$ cat src/rtl/seg_pkg.sv
// Shared types and constants for the 7-segment scan scheduler.
package seg_pkg;

    localparam int NUM_DIGITS   = 4;
    localparam int BRIGHT_STEPS = 16;
    localparam int NIBBLE_W     = 4;

    typedef enum logic [1:0] {
        ST_IDLE  = 2'd0,
        ST_BLANK = 2'd1,
        ST_ON    = 2'd2,
        ST_OFF   = 2'd3
    } state_t;

    function automatic logic [NUM_DIGITS-1:0] onehot(input logic [1:0] idx);
        onehot      = '0;
        onehot[idx] = 1'b1;
    endfunction

endpackage

$ cat src/rtl/seg_next_digit.sv
// Finds the next enabled digit above cur, wrapping to the lowest enabled one.
module seg_next_digit
    import seg_pkg::*;
(
    input  logic [1:0]            cur,
    input  logic [NUM_DIGITS-1:0] mask,
    output logic [1:0]            nxt,
    output logic                  wrap
);

    always_comb begin
        nxt  = 2'd0;
        wrap = 1'b1;
        // Descending scans leave the lowest qualifying index in nxt.
        for (int i = NUM_DIGITS - 1; i >= 0; i--) begin
            if (mask[i]) nxt = 2'(i);
        end
        for (int i = NUM_DIGITS - 1; i >= 0; i--) begin
            if (mask[i] && (i > int'(cur))) begin
                nxt  = 2'(i);
                wrap = 1'b0;
            end
        end
    end

endmodule

$ cat src/rtl/seg_scan_scheduler.sv
// Multiplexed 4-digit display scan: blanking, per-slot PWM brightness,
// and a double-buffered display value committed at frame boundaries.
module seg_scan_scheduler
    import seg_pkg::*;
#(
    parameter int BLANK = 2,
    parameter int STEP  = 1
) (
    input  logic                  i_clk,
    input  logic                  i_rst,
    input  logic                  i_en,
    input  logic [NUM_DIGITS-1:0] i_digitMask,
    input  logic [3:0]            i_bright,
    input  logic [15:0]           i_data,
    input  logic                  i_load,
    output logic                  o_loadAck,
    output logic [1:0]            o_ctrl,
    output logic [NUM_DIGITS-1:0] o_digitSelect,
    output logic [NIBBLE_W-1:0]   o_nibble,
    output logic                  o_frame,
    output state_t                state_dbg
);

    localparam int SLOT_LEN = BLANK + BRIGHT_STEPS * STEP;
    localparam int CW       = $clog2(SLOT_LEN);
    localparam int SW       = (STEP > 1) ? $clog2(STEP) : 1;
    localparam logic [CW-1:0] BLANK_LAST  = CW'(BLANK - 1);
    localparam logic [CW-1:0] SLOT_PENULT = CW'(SLOT_LEN - 2);
    localparam logic [CW-1:0] SLOT_LAST   = CW'(SLOT_LEN - 1);
    localparam logic [SW-1:0] STEP_LAST   = SW'(STEP - 1);

    state_t                state, state_n;
    logic [CW-1:0]         slot_cnt, slot_n;
    logic [3:0]            step_idx, step_n;
    logic [SW-1:0]         sub_cnt, sub_n;
    logic [3:0]            bright_q, bright_n;
    logic [1:0]            nxt_q, nxt_n, ctrl_n, search_cur, nd_idx;
    logic                  mask_zero_q, mask_zero_n, nd_wrap, frame_n;
    logic                  ack_d, load_req, commit;
    logic [15:0]           shadow, shadow_n;
    logic [NUM_DIGITS-1:0] sel_n;
    logic [NIBBLE_W-1:0]   nib_n;

    // From IDLE, searching "above 3" yields the lowest enabled digit.
    assign search_cur = (state == ST_IDLE) ? 2'd3 : o_ctrl;
    assign state_dbg  = state;

    seg_next_digit u_next (
        .cur  (search_cur),
        .mask (i_digitMask),
        .nxt  (nd_idx),
        .wrap (nd_wrap)
    );

    // Load handshake: i_load is a level request; the shadow takes i_data in
    // the commit cycle and o_loadAck pulses once the cycle after. i_load is
    // ignored during the ack cycle and the one after, so a level still high
    // beyond that is a fresh request.
    always_comb begin
        state_n     = state;
        slot_n      = slot_cnt;
        step_n      = step_idx;
        sub_n       = sub_cnt;
        bright_n    = bright_q;
        nxt_n       = nxt_q;
        mask_zero_n = mask_zero_q;
        ctrl_n      = o_ctrl;
        frame_n     = 1'b0;
        load_req    = i_load & ~o_loadAck & ~ack_d;
        commit      = load_req & ((state == ST_IDLE) | o_frame);
        shadow_n    = commit ? i_data : shadow;

        case (state)
            ST_IDLE: begin
                if (i_en && (i_digitMask != '0)) begin
                    state_n = ST_BLANK;
                    ctrl_n  = nd_idx;
                    slot_n  = '0;
                end
            end
            default: begin
                slot_n = slot_cnt + CW'(1);
                if (state == ST_BLANK) begin
                    if (slot_cnt == BLANK_LAST) begin
                        bright_n = i_bright;
                        state_n  = (i_bright != 4'd0) ? ST_ON : ST_OFF;
                        step_n   = '0;
                        sub_n    = '0;
                    end
                end else if (sub_cnt == STEP_LAST) begin
                    sub_n  = '0;
                    step_n = step_idx + 4'd1;
                    if (state == ST_ON && ({1'b0, step_idx} + 5'd1) == {1'b0, bright_q})
                        state_n = ST_OFF;
                end else begin
                    sub_n = sub_cnt + SW'(1);
                end
                // The next digit is resolved one cycle early so that the
                // registered o_frame lands on the last cycle of the slot.
                if (slot_cnt == SLOT_PENULT) begin
                    nxt_n       = nd_idx;
                    mask_zero_n = (i_digitMask == '0);
                    frame_n     = nd_wrap | (i_digitMask == onehot(o_ctrl));
                end
                if (slot_cnt == SLOT_LAST) begin
                    slot_n  = '0;
                    ctrl_n  = nxt_q;
                    state_n = mask_zero_q ? ST_IDLE : ST_BLANK;
                end
                if (!i_en) begin
                    state_n = ST_IDLE;
                    slot_n  = '0;
                    ctrl_n  = o_ctrl;
                    frame_n = 1'b0;
                end
            end
        endcase

        sel_n = (state_n == ST_ON) ? onehot(ctrl_n) : '0;
        nib_n = shadow_n[{ctrl_n, 2'b00} +: NIBBLE_W];
    end

    always_ff @(posedge i_clk or posedge i_rst) begin
        if (i_rst) begin
            state         <= ST_IDLE;
            slot_cnt      <= '0;
            step_idx      <= '0;
            sub_cnt       <= '0;
            bright_q      <= '0;
            nxt_q         <= '0;
            mask_zero_q   <= 1'b0;
            ack_d         <= 1'b0;
            shadow        <= '0;
            o_ctrl        <= '0;
            o_digitSelect <= '0;
            o_nibble      <= '0;
            o_frame       <= 1'b0;
            o_loadAck     <= 1'b0;
        end else begin
            state         <= state_n;
            slot_cnt      <= slot_n;
            step_idx      <= step_n;
            sub_cnt       <= sub_n;
            bright_q      <= bright_n;
            nxt_q         <= nxt_n;
            mask_zero_q   <= mask_zero_n;
            ack_d         <= o_loadAck;
            shadow        <= shadow_n;
            o_ctrl        <= ctrl_n;
            o_digitSelect <= sel_n;
            o_nibble      <= nib_n;
            o_frame       <= frame_n;
            o_loadAck     <= commit;
        end
    end

endmodule
$ cat config.mk
export PLATFORM = ihp-sg13g2
export DESIGN_NAME = seg_scan_scheduler
export DESIGN_NICKNAME = d
export VERILOG_FILES = /design/src/rtl/seg_pkg.sv /design/src/rtl/seg_next_digit.sv /design/src/rtl/seg_scan_scheduler.sv
export SDC_FILE = /design/constraint.sdc
export NUM_CORES = 1
export LEC_CHECK = 0
export BUFFER_PORTS_ARGS = -buffer_cell sg13g2_buf_4
export CAP_MARGIN = 30
export CORE_ASPECT_RATIO = 0.75
export CORE_MARGIN = 18
export CORE_UTILIZATION = 35
export CTS_BUF_LIST = sg13g2_buf_16
export CTS_CLUSTER_SIZE = 8
export DETAILED_ROUTE_END_ITERATION = 8
export HOLD_SLACK_MARGIN = 0.02
export PLACE_DENSITY = 0.55
export SYNTH_ARGS = -nofsm -noshare
export SYNTH_HDL_FRONTEND = slang
export SYNTH_SLANG_ARGS = --single-unit
$ cat constraint.sdc
create_clock -name i_clk -period 1.96 [get_ports i_clk]
set_input_delay 0.392 -clock i_clk [delete_from_list [all_inputs] [get_ports i_clk]]
set_output_delay 0.392 -clock i_clk [all_outputs]
set_load 0.02 [all_outputs]
==> flow_summary.yaml, run 1 <==
outcome:
  status: "complete, no violations"
placed_design:
  dpl_cell_area_um2: 4600
  place_hpwl_mm: 5.37
  dp_cells: 240
  io_buffers: 41
  place_ws_ns: 0.289
  place.gp.congestion: 0.495
global_route:
  grt_max_degree: 9
  grt_antenna_before_repair: 0
  grt_usage_pct: 4.71
  grt-ovfl-total: 0
  grt_pass1_vias: 1775
  grt_pass1_wl_mm: 10.8
power_and_ir_drop:
  p_total_mw: 3.72
  p_leak_nw: 417
  peakVddDrop_mv: 6.22
  swShare_pct: 21.4
  switching_power_mw: 0.796
  powerDensity_nw_per_um2: 743
  pwr-share-comb_pct: 23.6
  p_seq_share_pct: 51.1
  power_frac_clock_pct: 25.4
  p_int_mw: 2.93
yosys:
  synthDistinctLibCells: 28
  ys_top_cells_by_area: "dfrbpq_1, mux2_1, o21ai_1"
  synth_top_cell_area_share_pct: 58.4
  synthCells: 189
  ys_seq_area_share_pct: 58.4
  syn-num-nets: 217
  synth-seq-cells: 47
  syn_avg_cell_area_um2: 20.9
  yosys_warnings: 1
  yosys.area.top_type: "dfrbpq_1"
  syn_area_um2: 3940
sta:
  finalHoldViolCount: 0
  max_freq_ghz: 0.676
  maxSlewHeadroom_pct: 85.2
  clock_skew_ns: 0.00319
  finalSetupTns_ns: 0
  grt_setup_unrepaired: "false"
  timing.final.crit_share_pct: 75.5
  drv_fanout: 0
  fin_crit_ns: 1.48
  finalSetupViolCount: 0
  worst_pin_slew_ns: 0.371
  slew_violations: 0
  worst_slack_ns: 0.481
  whs_ns: 0.226
critical_path:
  worst_setup_path_start_kind: "input port"
  arrival_ns: 1.52
  crit_path_max_incr_delay_ns: 0.34
  critPathBufInv: 2
  critPathCaptureType: "flip-flop"
  crit_required_ns: 2.00
  critPathSlowestCell: "a221oi_1"
  crit_fanout: 5
  crit_family: "simple AND/OR/NAND/NOR gates"
  criticalPathCategory: "input port to flip-flop"
  crit_chain: "buf_4 -> or4_1 -> and3_1 -> a221oi_1 -> buf_1 -> mux4_1"
finish:
  syn_to_final_growth_pct: 27.0
  mostFrequentLayoutCell: "dfrbpq_1"
  layout_common_cells: "dfrbpq_1, buf_4, o21ai_1"
  fin_util_pct: 45.3
  final_cell_count_no_fill: 250
  nNetsFinal: 279
  drive_above_1_share_pct: 24.8
  fillers: 640
  diodes: 0
  final_cell_area_um2: 5010
floorplanning:
  ios: 42
  dieArea_um2: 20300
  die_h_um: 128
  n_tap_cell: 0
  die_w_um: 159
  rows: 24
  coreArea_um2: 11100
  initial_core_util_pct: 35.7
clock_tree:
  cts.sinks: 47
  post-cts-setup-buffer-count: 0
  cts-htree-levels: 3
  root_buffer: "buf_16"
  hold_buffers: 0
  clk_latency_ns: 0.16
  cts_buffers: 9
  clock_path_buffers: 2
  path_clk_slew_ns: 0.02
  cts_tree: "done"
  cts_resized: 0
worst_hold_path:
  hold_path.class: "flip-flop to flip-flop"
flow_run:
  maxCapViolations: 0
route:
  top_layer: "Metal4"
  dr_wl_metal4_um: 19
  wl_per_cell_um: 26.9
  vias: 1554
  drc: 0
  drt.antenna.violating_nets: 0
  drt_iter0_markers: 82
  wl_metal2_mm: 3.30
  via_per_inst: 6.22
  dr.pass1.iters: 4
  wl_mm: 6.71
  route.metal3.wl_mm: 3.39
-- path summary, 6_finish.rpt --
check	start	end	slack, ns	cells after the start
max	i_digitMask[1]	o_nibble[2]	0.48	6
min	o_loadAck	ack_d	0.23	0
max reg2reg	state_dbg[0]	o_nibble[2]	0.49	7
min reg2reg	o_loadAck	ack_d	0.23	0
max in group asynchronous	i_rst	slot_cnt[4]	0.95	4
min in group asynchronous	i_rst	o_digitSelect[1]	0.58	2
-- routing by layer --
layer,global-route usage [%],vias up
Metal5,0,-
Metal4,0,0
Metal3,8.55,8
Metal2,10.6,706
Metal1,-,840
-- power by group through the flow --
stage               Clock [mW]  Combinational [mW]  Sequential (mW)
floorplan                    0               0.600             1.92
global placement             0               0.894             1.91
detailed placement           0               0.888             1.92
CTS                      0.956               0.894             1.91
global route             0.991               0.964             1.93
finish                   0.944               0.878             1.90
-- state kept, by name, indices dropped and copies added, names as in the netlist, 2 cells and up --
name           flops
bright_q           4
nxt_q              2
o_ctrl             2
o_digitSelect      4
o_nibble           4
shadow            16
slot_cnt           5
state_dbg          2
step_idx           4
-- cell families after synthesis --
kind of cell    after synthesis  synth area share (%)
flops                        47                  58.4
compound gates               34                  8.42
simple gates                 60                  14.4
buf+inv                      18                  3.27
xor+xnor                      6                  2.21
mux                          24                  13.4
-- cells in the mapped netlist, drive strengths merged --
library cell and count:
a21o 4, a22oi 2, nand4 3, or4 3
a221oi 1, nand2 9, nor4 2, nor2b 2
o21ai 18, dfrbpq 47, xor2 3, mux2 20
xnor2 3, nand3 13, mux4 4, nand2b 2
and3 2, a21oi 9, buf 4, and2 1
inv 14, nor3 11, or2 1, nor2 11
-- area by class of cell --
| type | count | area, um2 | area share, % |
|---|---|---|---|
| Inverter | 14 | 78.0 | 1.56 |
| Sequential cell | 47 | 2300 | 45.9 |
| Clock buffer | 9 | 408 | 8.15 |
| Clock inverter | 1 | 5.44 | 0.109 |
| Multi-Input combinational cell | 124 | 1510 | 30.2 |
| Timing Repair Buffer | 55 | 704 | 14.0 |
(Power assumes the default switching activity.)
==> inputs of run 2 (changes only) <==
PLACE_DENSITY = 0.57   (was 0.55)
clock period = 1.3 ns   (was 1.96 ns; I/O delays follow)
==> run 2 against run 1 <==
Net effect: power is 56% higher; register-to-register slack worse by 0.46 ns; critical path depth is 1 higher; via count is 9.9% higher; routed wire length is 6.9% higher; count of clock-buffer cells in the layout stayed put; non-clock buffer count is 39 higher; critical endpoint is now o_nibble[3]; largest power group unchanged.
==> flow_summary.yaml, run 2 (synthesized netlist as in run 1, its figures left out) <==
sta:
  clock_skew_ns: 0.00204
  max_freq_ghz: 0.789
  finalHoldViolCount: 0
  slew_violations: 0
  whs_ns: 0.237
  finalSetupTns_ns: 0
  worst_pin_slew_ns: 0.235
  timing.final.crit_share_pct: 97.5
  drv_fanout: 0
  fin_crit_ns: 1.27
  maxSlewHeadroom_pct: 90.6
  grt_setup_unrepaired: "true"
  finalSetupViolCount: 0
floorplanning:
  n_tap_cell: 0
  rows: 24
  ios: 42
  dieArea_um2: 20300
  die_h_um: 128
  die_w_um: 159
  initial_core_util_pct: 35.7
  coreArea_um2: 11100
global_route:
  grt_pass1_vias: 1843
  grt-ovfl-total: 0
  grt_antenna_before_repair: 0
  grt_pass1_wl_mm: 11.3
  grt_max_degree: 9
  grt_usage_pct: 4.88
power_and_ir_drop:
  p_int_mw: 4.55
  p_seq_share_pct: 48.8
  swShare_pct: 21.9
  pwr-share-comb_pct: 26.1
  power_frac_clock_pct: 25.1
  switching_power_mw: 1.28
  p_leak_nw: 393
  powerDensity_nw_per_um2: 1080
  peakVddDrop_mv: 14.9
critical_path:
  crit_path_max_incr_delay_ns: 0.23
  arrival_ns: 1.30
  startpoint: "slot_cnt[3]"
  critPathSlowestCell: "mux4_1"
  critPathBufInv: 2
  criticalPathCategory: "flip-flop to flip-flop"
  crit_required_ns: 1.34
  crit_family: "simple AND/OR/NAND/NOR gates"
  critPathCaptureType: "flip-flop"
  worst_setup_path_start_kind: "flip-flop"
  crit_chain: "or2_1 -> nor4_2 -> buf_1 -> nor3_1 -> a221oi_1 -> buf_4 -> mux4_1"
  crit_fanout: 7
  rr_startpoint: "slot_cnt[3]"
flow_run:
  maxCapViolations: 0
route:
  vias: 1708
  drt_iter0_markers: 67
  wl_metal2_mm: 3.45
  wl_mm: 7.18
  drc: 0
  dr_wl_metal4_um: 43
  wl_per_cell_um: 24.3
  top_layer: "Metal5"
  drt.antenna.violating_nets: 0
  via_per_inst: 5.79
  dr.pass1.iters: 4
  route.metal3.wl_mm: 3.68
clock_tree:
  clock_path_buffers: 2
  cts.sinks: 47
  cts_buffers: 9
  root_buffer: "buf_16"
  clk_latency_ns: 0.16
  cts_tree: "done"
  path_clk_slew_ns: 0.02
  cts-htree-levels: 3
finish:
  largest_reg_flops: 16
  layout_common_cells: "buf_4, buf_1, dfrbpq_1"
  final_cell_count_no_fill: 295
  fillers: 641
  top_register: "shadow"
  reg_top3: "shadow: 16 flops, slot_cnt: 5 flops"
  nNetsFinal: 318
  diodes: 0
  drive_above_1_share_pct: 28.1
  syn_to_final_growth_pct: 36.6
placed_design:
  place_hpwl_mm: 5.56
  io_buffers: 41
  place.gp.congestion: 0.498
  dp_cells: 263
worst_hold_path:
  min_from: "o_loadAck"
  hold_path.class: "flip-flop to flip-flop"
outcome:
  status: "complete, no violations"
==> run 2: power by group through the flow <==
| stage | Clock [mW] | Sequential, mW | Combinational [mW] |
|---|---|---|---|
| after floorplan | 0 | 2.90 | 0.905 |
| after CTS | 1.49 | 2.85 | 1.45 |
| after global placement | 0 | 2.86 | 1.44 |
| final | 1.46 | 2.84 | 1.52 |
| after detailed placement | 0 | 2.86 | 1.44 |
| after global routing | 1.54 | 2.89 | 1.67 |
==> run 2: what timing repair did <==
item,CTS,global route
setup endpoints to repair,0,8
resized for setup,0,11
setup buffers,0,16
hold buffers,0,0
==> run 2: layer usage <==
layer | vias to the layer above | GRT usage (%)
Metal5 | - | 0
Metal4 | 2 | 0
Metal3 | 13 | 8.89
Metal2 | 763 | 10.9
Metal1 | 930 | -
==> run 2: area by class of cell <==
| class | instances | area [um2] | share of cell area, % |
|---|---|---|---|
| inverters | 14 | 85.3 | 1.58 |
| multi-input cells | 124 | 1530 | 28.5 |
| repair buffers | 94 | 1010 | 18.7 |
| clock buffers | 9 | 408 | 7.58 |
| flip-flops and latches | 47 | 2310 | 42.9 |
| clock inverters | 7 | 38.1 | 0.707 |
==> run 2: through the flow <==
| stage | setup slack [ns] | cell area (um2) | total power [mW] | utilization [%] |
|---|---|---|---|---|
| after CTS | 0.0535 | 5230 | 5.79 | 47.3 |
| after detailed placement | -0.0378 | 4790 | 4.30 | 43.3 |
| after global routing | -0.0334 | 5390 | 6.09 | 48.7 |
| after floorplan | -0.0271 | 3950 | 3.81 | - |
| after global placement | -0.0267 | 4790 | 4.30 | 43.3 |
| final | 0.0331 | 5390 | 5.82 | 48.7 |
==> run 2: worst paths after layout <==
check                                         to  cells after the start  slack (ns)
worst min register to register             ack_d                      0        0.24
worst min-delay path                       ack_d                      0        0.24
max in group asynchronous             shadow[14]                      4        0.57
worst max-delay path                 o_nibble[3]                      7        0.03
worst max register to register       o_nibble[3]                      7        0.03
min in group asynchronous       o_digitSelect[1]                      2        0.39
==> run 2: worst register-to-register path, stage delays in order, from the launching register on <==
cell and delay, ns:
dfrbpq_2 0.20, or2_1 0.13, nor4_2 0.17, buf_1 0.12, nor3_1 0.04, a221oi_1 0.10
buf_4 0.15, mux4_1 0.23
==> inputs of run 3 (changes only) <==
ABC_AREA = 1   (was unset)
==> run 3 against run 2 <==
Net effect: utilization increased by 0.74 points; synthesized cell count increased by 32%; flip-flop and latch count unchanged; combinational power increased by 34%.
==> flow_summary.yaml, run 3 <==
yosys:
  syn-num-nets: 277
  synthDistinctLibCells: 25
  synth-seq-cells: 47
  ys_seq_area_share_pct: 55.0
  ys_top_cells_by_count: "dfrbpq_1, nand2_1, nor2_1"
  yosys.area.top_type: "dfrbpq_1"
  synth_top_cell_area_share_pct: 55.0
  syn_area_um2: 4190
  yosysMostFrequentCell: "dfrbpq_1"
  syn_avg_cell_area_um2: 16.8
  ys.flop_type: "dfrbpq_1"
  yosys_warnings: 1
  ys_top_cells_by_area: "dfrbpq_1, mux2_1, nand2_1"
  synthCells: 249
floorplanning:
  n_tap_cell: 0
  die_h_um: 131
  die_w_um: 162
  coreArea_um2: 11400
  rows: 24
  initial_core_util_pct: 36.7
  dieArea_um2: 21200
  ios: 42
clock_tree:
  clk_latency_ns: 0.16
  path_clk_slew_ns: 0.02
  cts_buffers: 9
  cts.sinks: 47
  cts-htree-levels: 3
  root_buffer: "buf_16"
  clock_path_buffers: 2
  cts_tree: "done"
worst_hold_path:
  hold_path.class: "flip-flop to flip-flop"
  holdPathEnd: "ack_d"
  hold_depth: 0
  min_from: "o_loadAck"
sta:
  clock_skew_ns: 0.00244
  finalHoldViolCount: 0
  max_freq_ghz: 0.785
  fin_crit_ns: 1.27
  maxSlewHeadroom_pct: 90.5
  whs_ns: 0.222
  drv_fanout: 0
  timing.final.crit_share_pct: 98.0
  worst_pin_slew_ns: 0.238
  finalSetupViolCount: 0
  slew_violations: 0
  grt_setup_unrepaired: "true"
power_and_ir_drop:
  powerDensity_nw_per_um2: 1130
  pwr-share-comb_pct: 32.1
  p_total_mw: 6.36
  p_int_mw: 4.77
  switching_power_mw: 1.59
  power_frac_clock_pct: 22.7
  peakVddDrop_mv: 13.3
  p_seq_share_pct: 45.2
  p_leak_nw: 405
  swShare_pct: 25.0
critical_path:
  rr_worst_depth: 11
  worst_setup_path_start_kind: "flip-flop"
  r2r_end: "o_nibble[1]"
  critPathSlowestCell: "dfrbpq_2"
  crit_fanout: 5
  rr_startpoint: "state_dbg[1]"
  critPathCaptureType: "flip-flop"
  crit_chain: "inv_8 -> nand2_2 -> buf_2 -> nand3_1 -> nand3_1 -> a21oi_2 -> nor2_2 -> nand2_2 -> nor2b_2 -> nor2_2 -> nand2_1"
  criticalPathCategory: "flip-flop to flip-flop"
  critPathBufInv: 2
  crit_path_max_incr_delay_ns: 0.21
  crit_family: "simple AND/OR/NAND/NOR gates"
  r2r_slack_ns: 0.03
  arrival_ns: 1.32
  crit_required_ns: 1.35
  path_depth: 11
finish:
  top_register: "shadow"
  layout_common_cells: "dfrbpq_1, buf_4, buf_1"
  mostFrequentLayoutCell: "dfrbpq_1"
  final_cell_count_no_fill: 346
  syn_to_final_growth_pct: 34.8
  largest_reg_flops: 16
  diodes: 0
  drive_above_1_share_pct: 28.9
  reg_top3: "shadow: 16 flops, slot_cnt: 5 flops"
  nNetsFinal: 375
route:
  wl_mm: 7.76
  drt_iter0_markers: 99
  drc: 0
  via_per_inst: 5.34
  drt.antenna.violating_nets: 0
  wl_per_cell_um: 22.4
  dr.pass1.iters: 4
  vias: 1847
global_route:
  grt_pass1_vias: 1884
  grt_usage_pct: 5.08
  grt-ovfl-total: 0
  grt_antenna_before_repair: 0
  grt_pass1_wl_mm: 11.9
  grt_max_degree: 9
outcome:
  status: "complete, no violations"
placed_design:
  place.gp.congestion: 0.454
  dp_cells: 320
  io_buffers: 41
  place_hpwl_mm: 6.01
flow_run:
  maxCapViolations: 0
-- run 3: cell types whose count changed after synthesis, moves of 4 or more --
cell,delta
nand2_1,+30
nor2_1,+18
nor2b_1,+16
inv_1,+11
nand2_2,+9
nor3_1,-8
mux2_2,-7
a21o_1,-4
mux4_1,-4
nor2_2,+4
o21ai_1,-4
-- run 3: through the flow --
| step | util, % | setup slack (ns) | area (um2) | setup TNS (ns) |
|---|---|---|---|---|
| finish | 49.4 | 0.0262 | 5640 | 0 |
| global route | 49.4 | -0.0321 | 5640 | -0.148 |
| CTS | 48.0 | 0.0118 | 5480 | 0 |
| detailed placement | 44.0 | -0.152 | 5020 | -0.479 |
| global placement | 43.9 | -0.0401 | 5010 | -0.0460 |
| floorplan | - | 0.0110 | 4190 | 0 |
-- run 3: worst max-delay path by stage --
| stage | startpoint | to | slack, ns |
|---|---|---|---|
| final | state_dbg[1] | o_nibble[1] | 0.03 |
| after CTS | state_dbg[1] | o_nibble[1] | 0.01 |
| after global placement | i_digitMask[1] | o_nibble[1] | -0.04 |
| after global routing | state_dbg[1] | o_nibble[0] | -0.03 |
| after floorplan | i_rst | ack_d | 0.01 |
| after detailed placement | i_load | o_nibble[2] | -0.15 |
-- run 3: logic make-up (layout without fill, tap and decap cells) --
logic type / count (synthesis) / count (layout) / synth area share, %
AND/OR/NAND/NOR: 124 / 124 / 25.2
flip-flops: 47 / 47 / 55.0
AO/OA/AOI/OAI: 22 / 22 / 4.85
XOR/XNOR: 7 / 7 / 2.43
multiplexers: 16 / 16 / 6.94
buffers and inverters: 33 / 130 / 5.59
-- run 3: timing repair --
action / in CTS / in global routing
hold buffers: 0 / 0
setup endpoints to repair: 4 / 7
setup buffers: 4 / 12
hold endpoints to repair: 0 / 0
resized for setup: 2 / 21
pin swaps: 1 / 20
-- run 3: final cells by class --
| class | count | area, um2 |
|---|---|---|
| Clock buffer | 9 | 408 |
| Clock inverter | 1 | 5.44 |
| Fill cell | 649 | 5770 |
| Inverter | 29 | 185 |
| Multi-Input combinational cell | 169 | 1710 |
| Sequential cell | 47 | 2300 |
| Timing Repair Buffer | 91 | 1030 |
-- run 3: power by group through the flow --
stage | Sequential (mW) | Combinational [mW] | Clock, mW
6_report | 2.87 | 2.04 | 1.45
3_3_place_gp | 2.89 | 1.84 | 0
3_5_place_dp | 2.90 | 1.85 | 0
4_1_cts | 2.88 | 1.90 | 1.47
2_1_floorplan | 2.94 | 1.19 | 0
5_1_grt | 2.91 | 2.26 | 1.52
-- run 3: routing by layer --
layer | wire length, um | vias to the layer above | GRT usage, % | part of all wire (%)
Metal5 | 0 | - | 0 | 0
Metal4 | 120 | 0 | 0.0424 | 1.5
Metal3 | 3320 | 32 | 7.96 | 43
Metal2 | 4320 | 787 | 12.9 | 56
Metal1 | - | 1028 | - | -
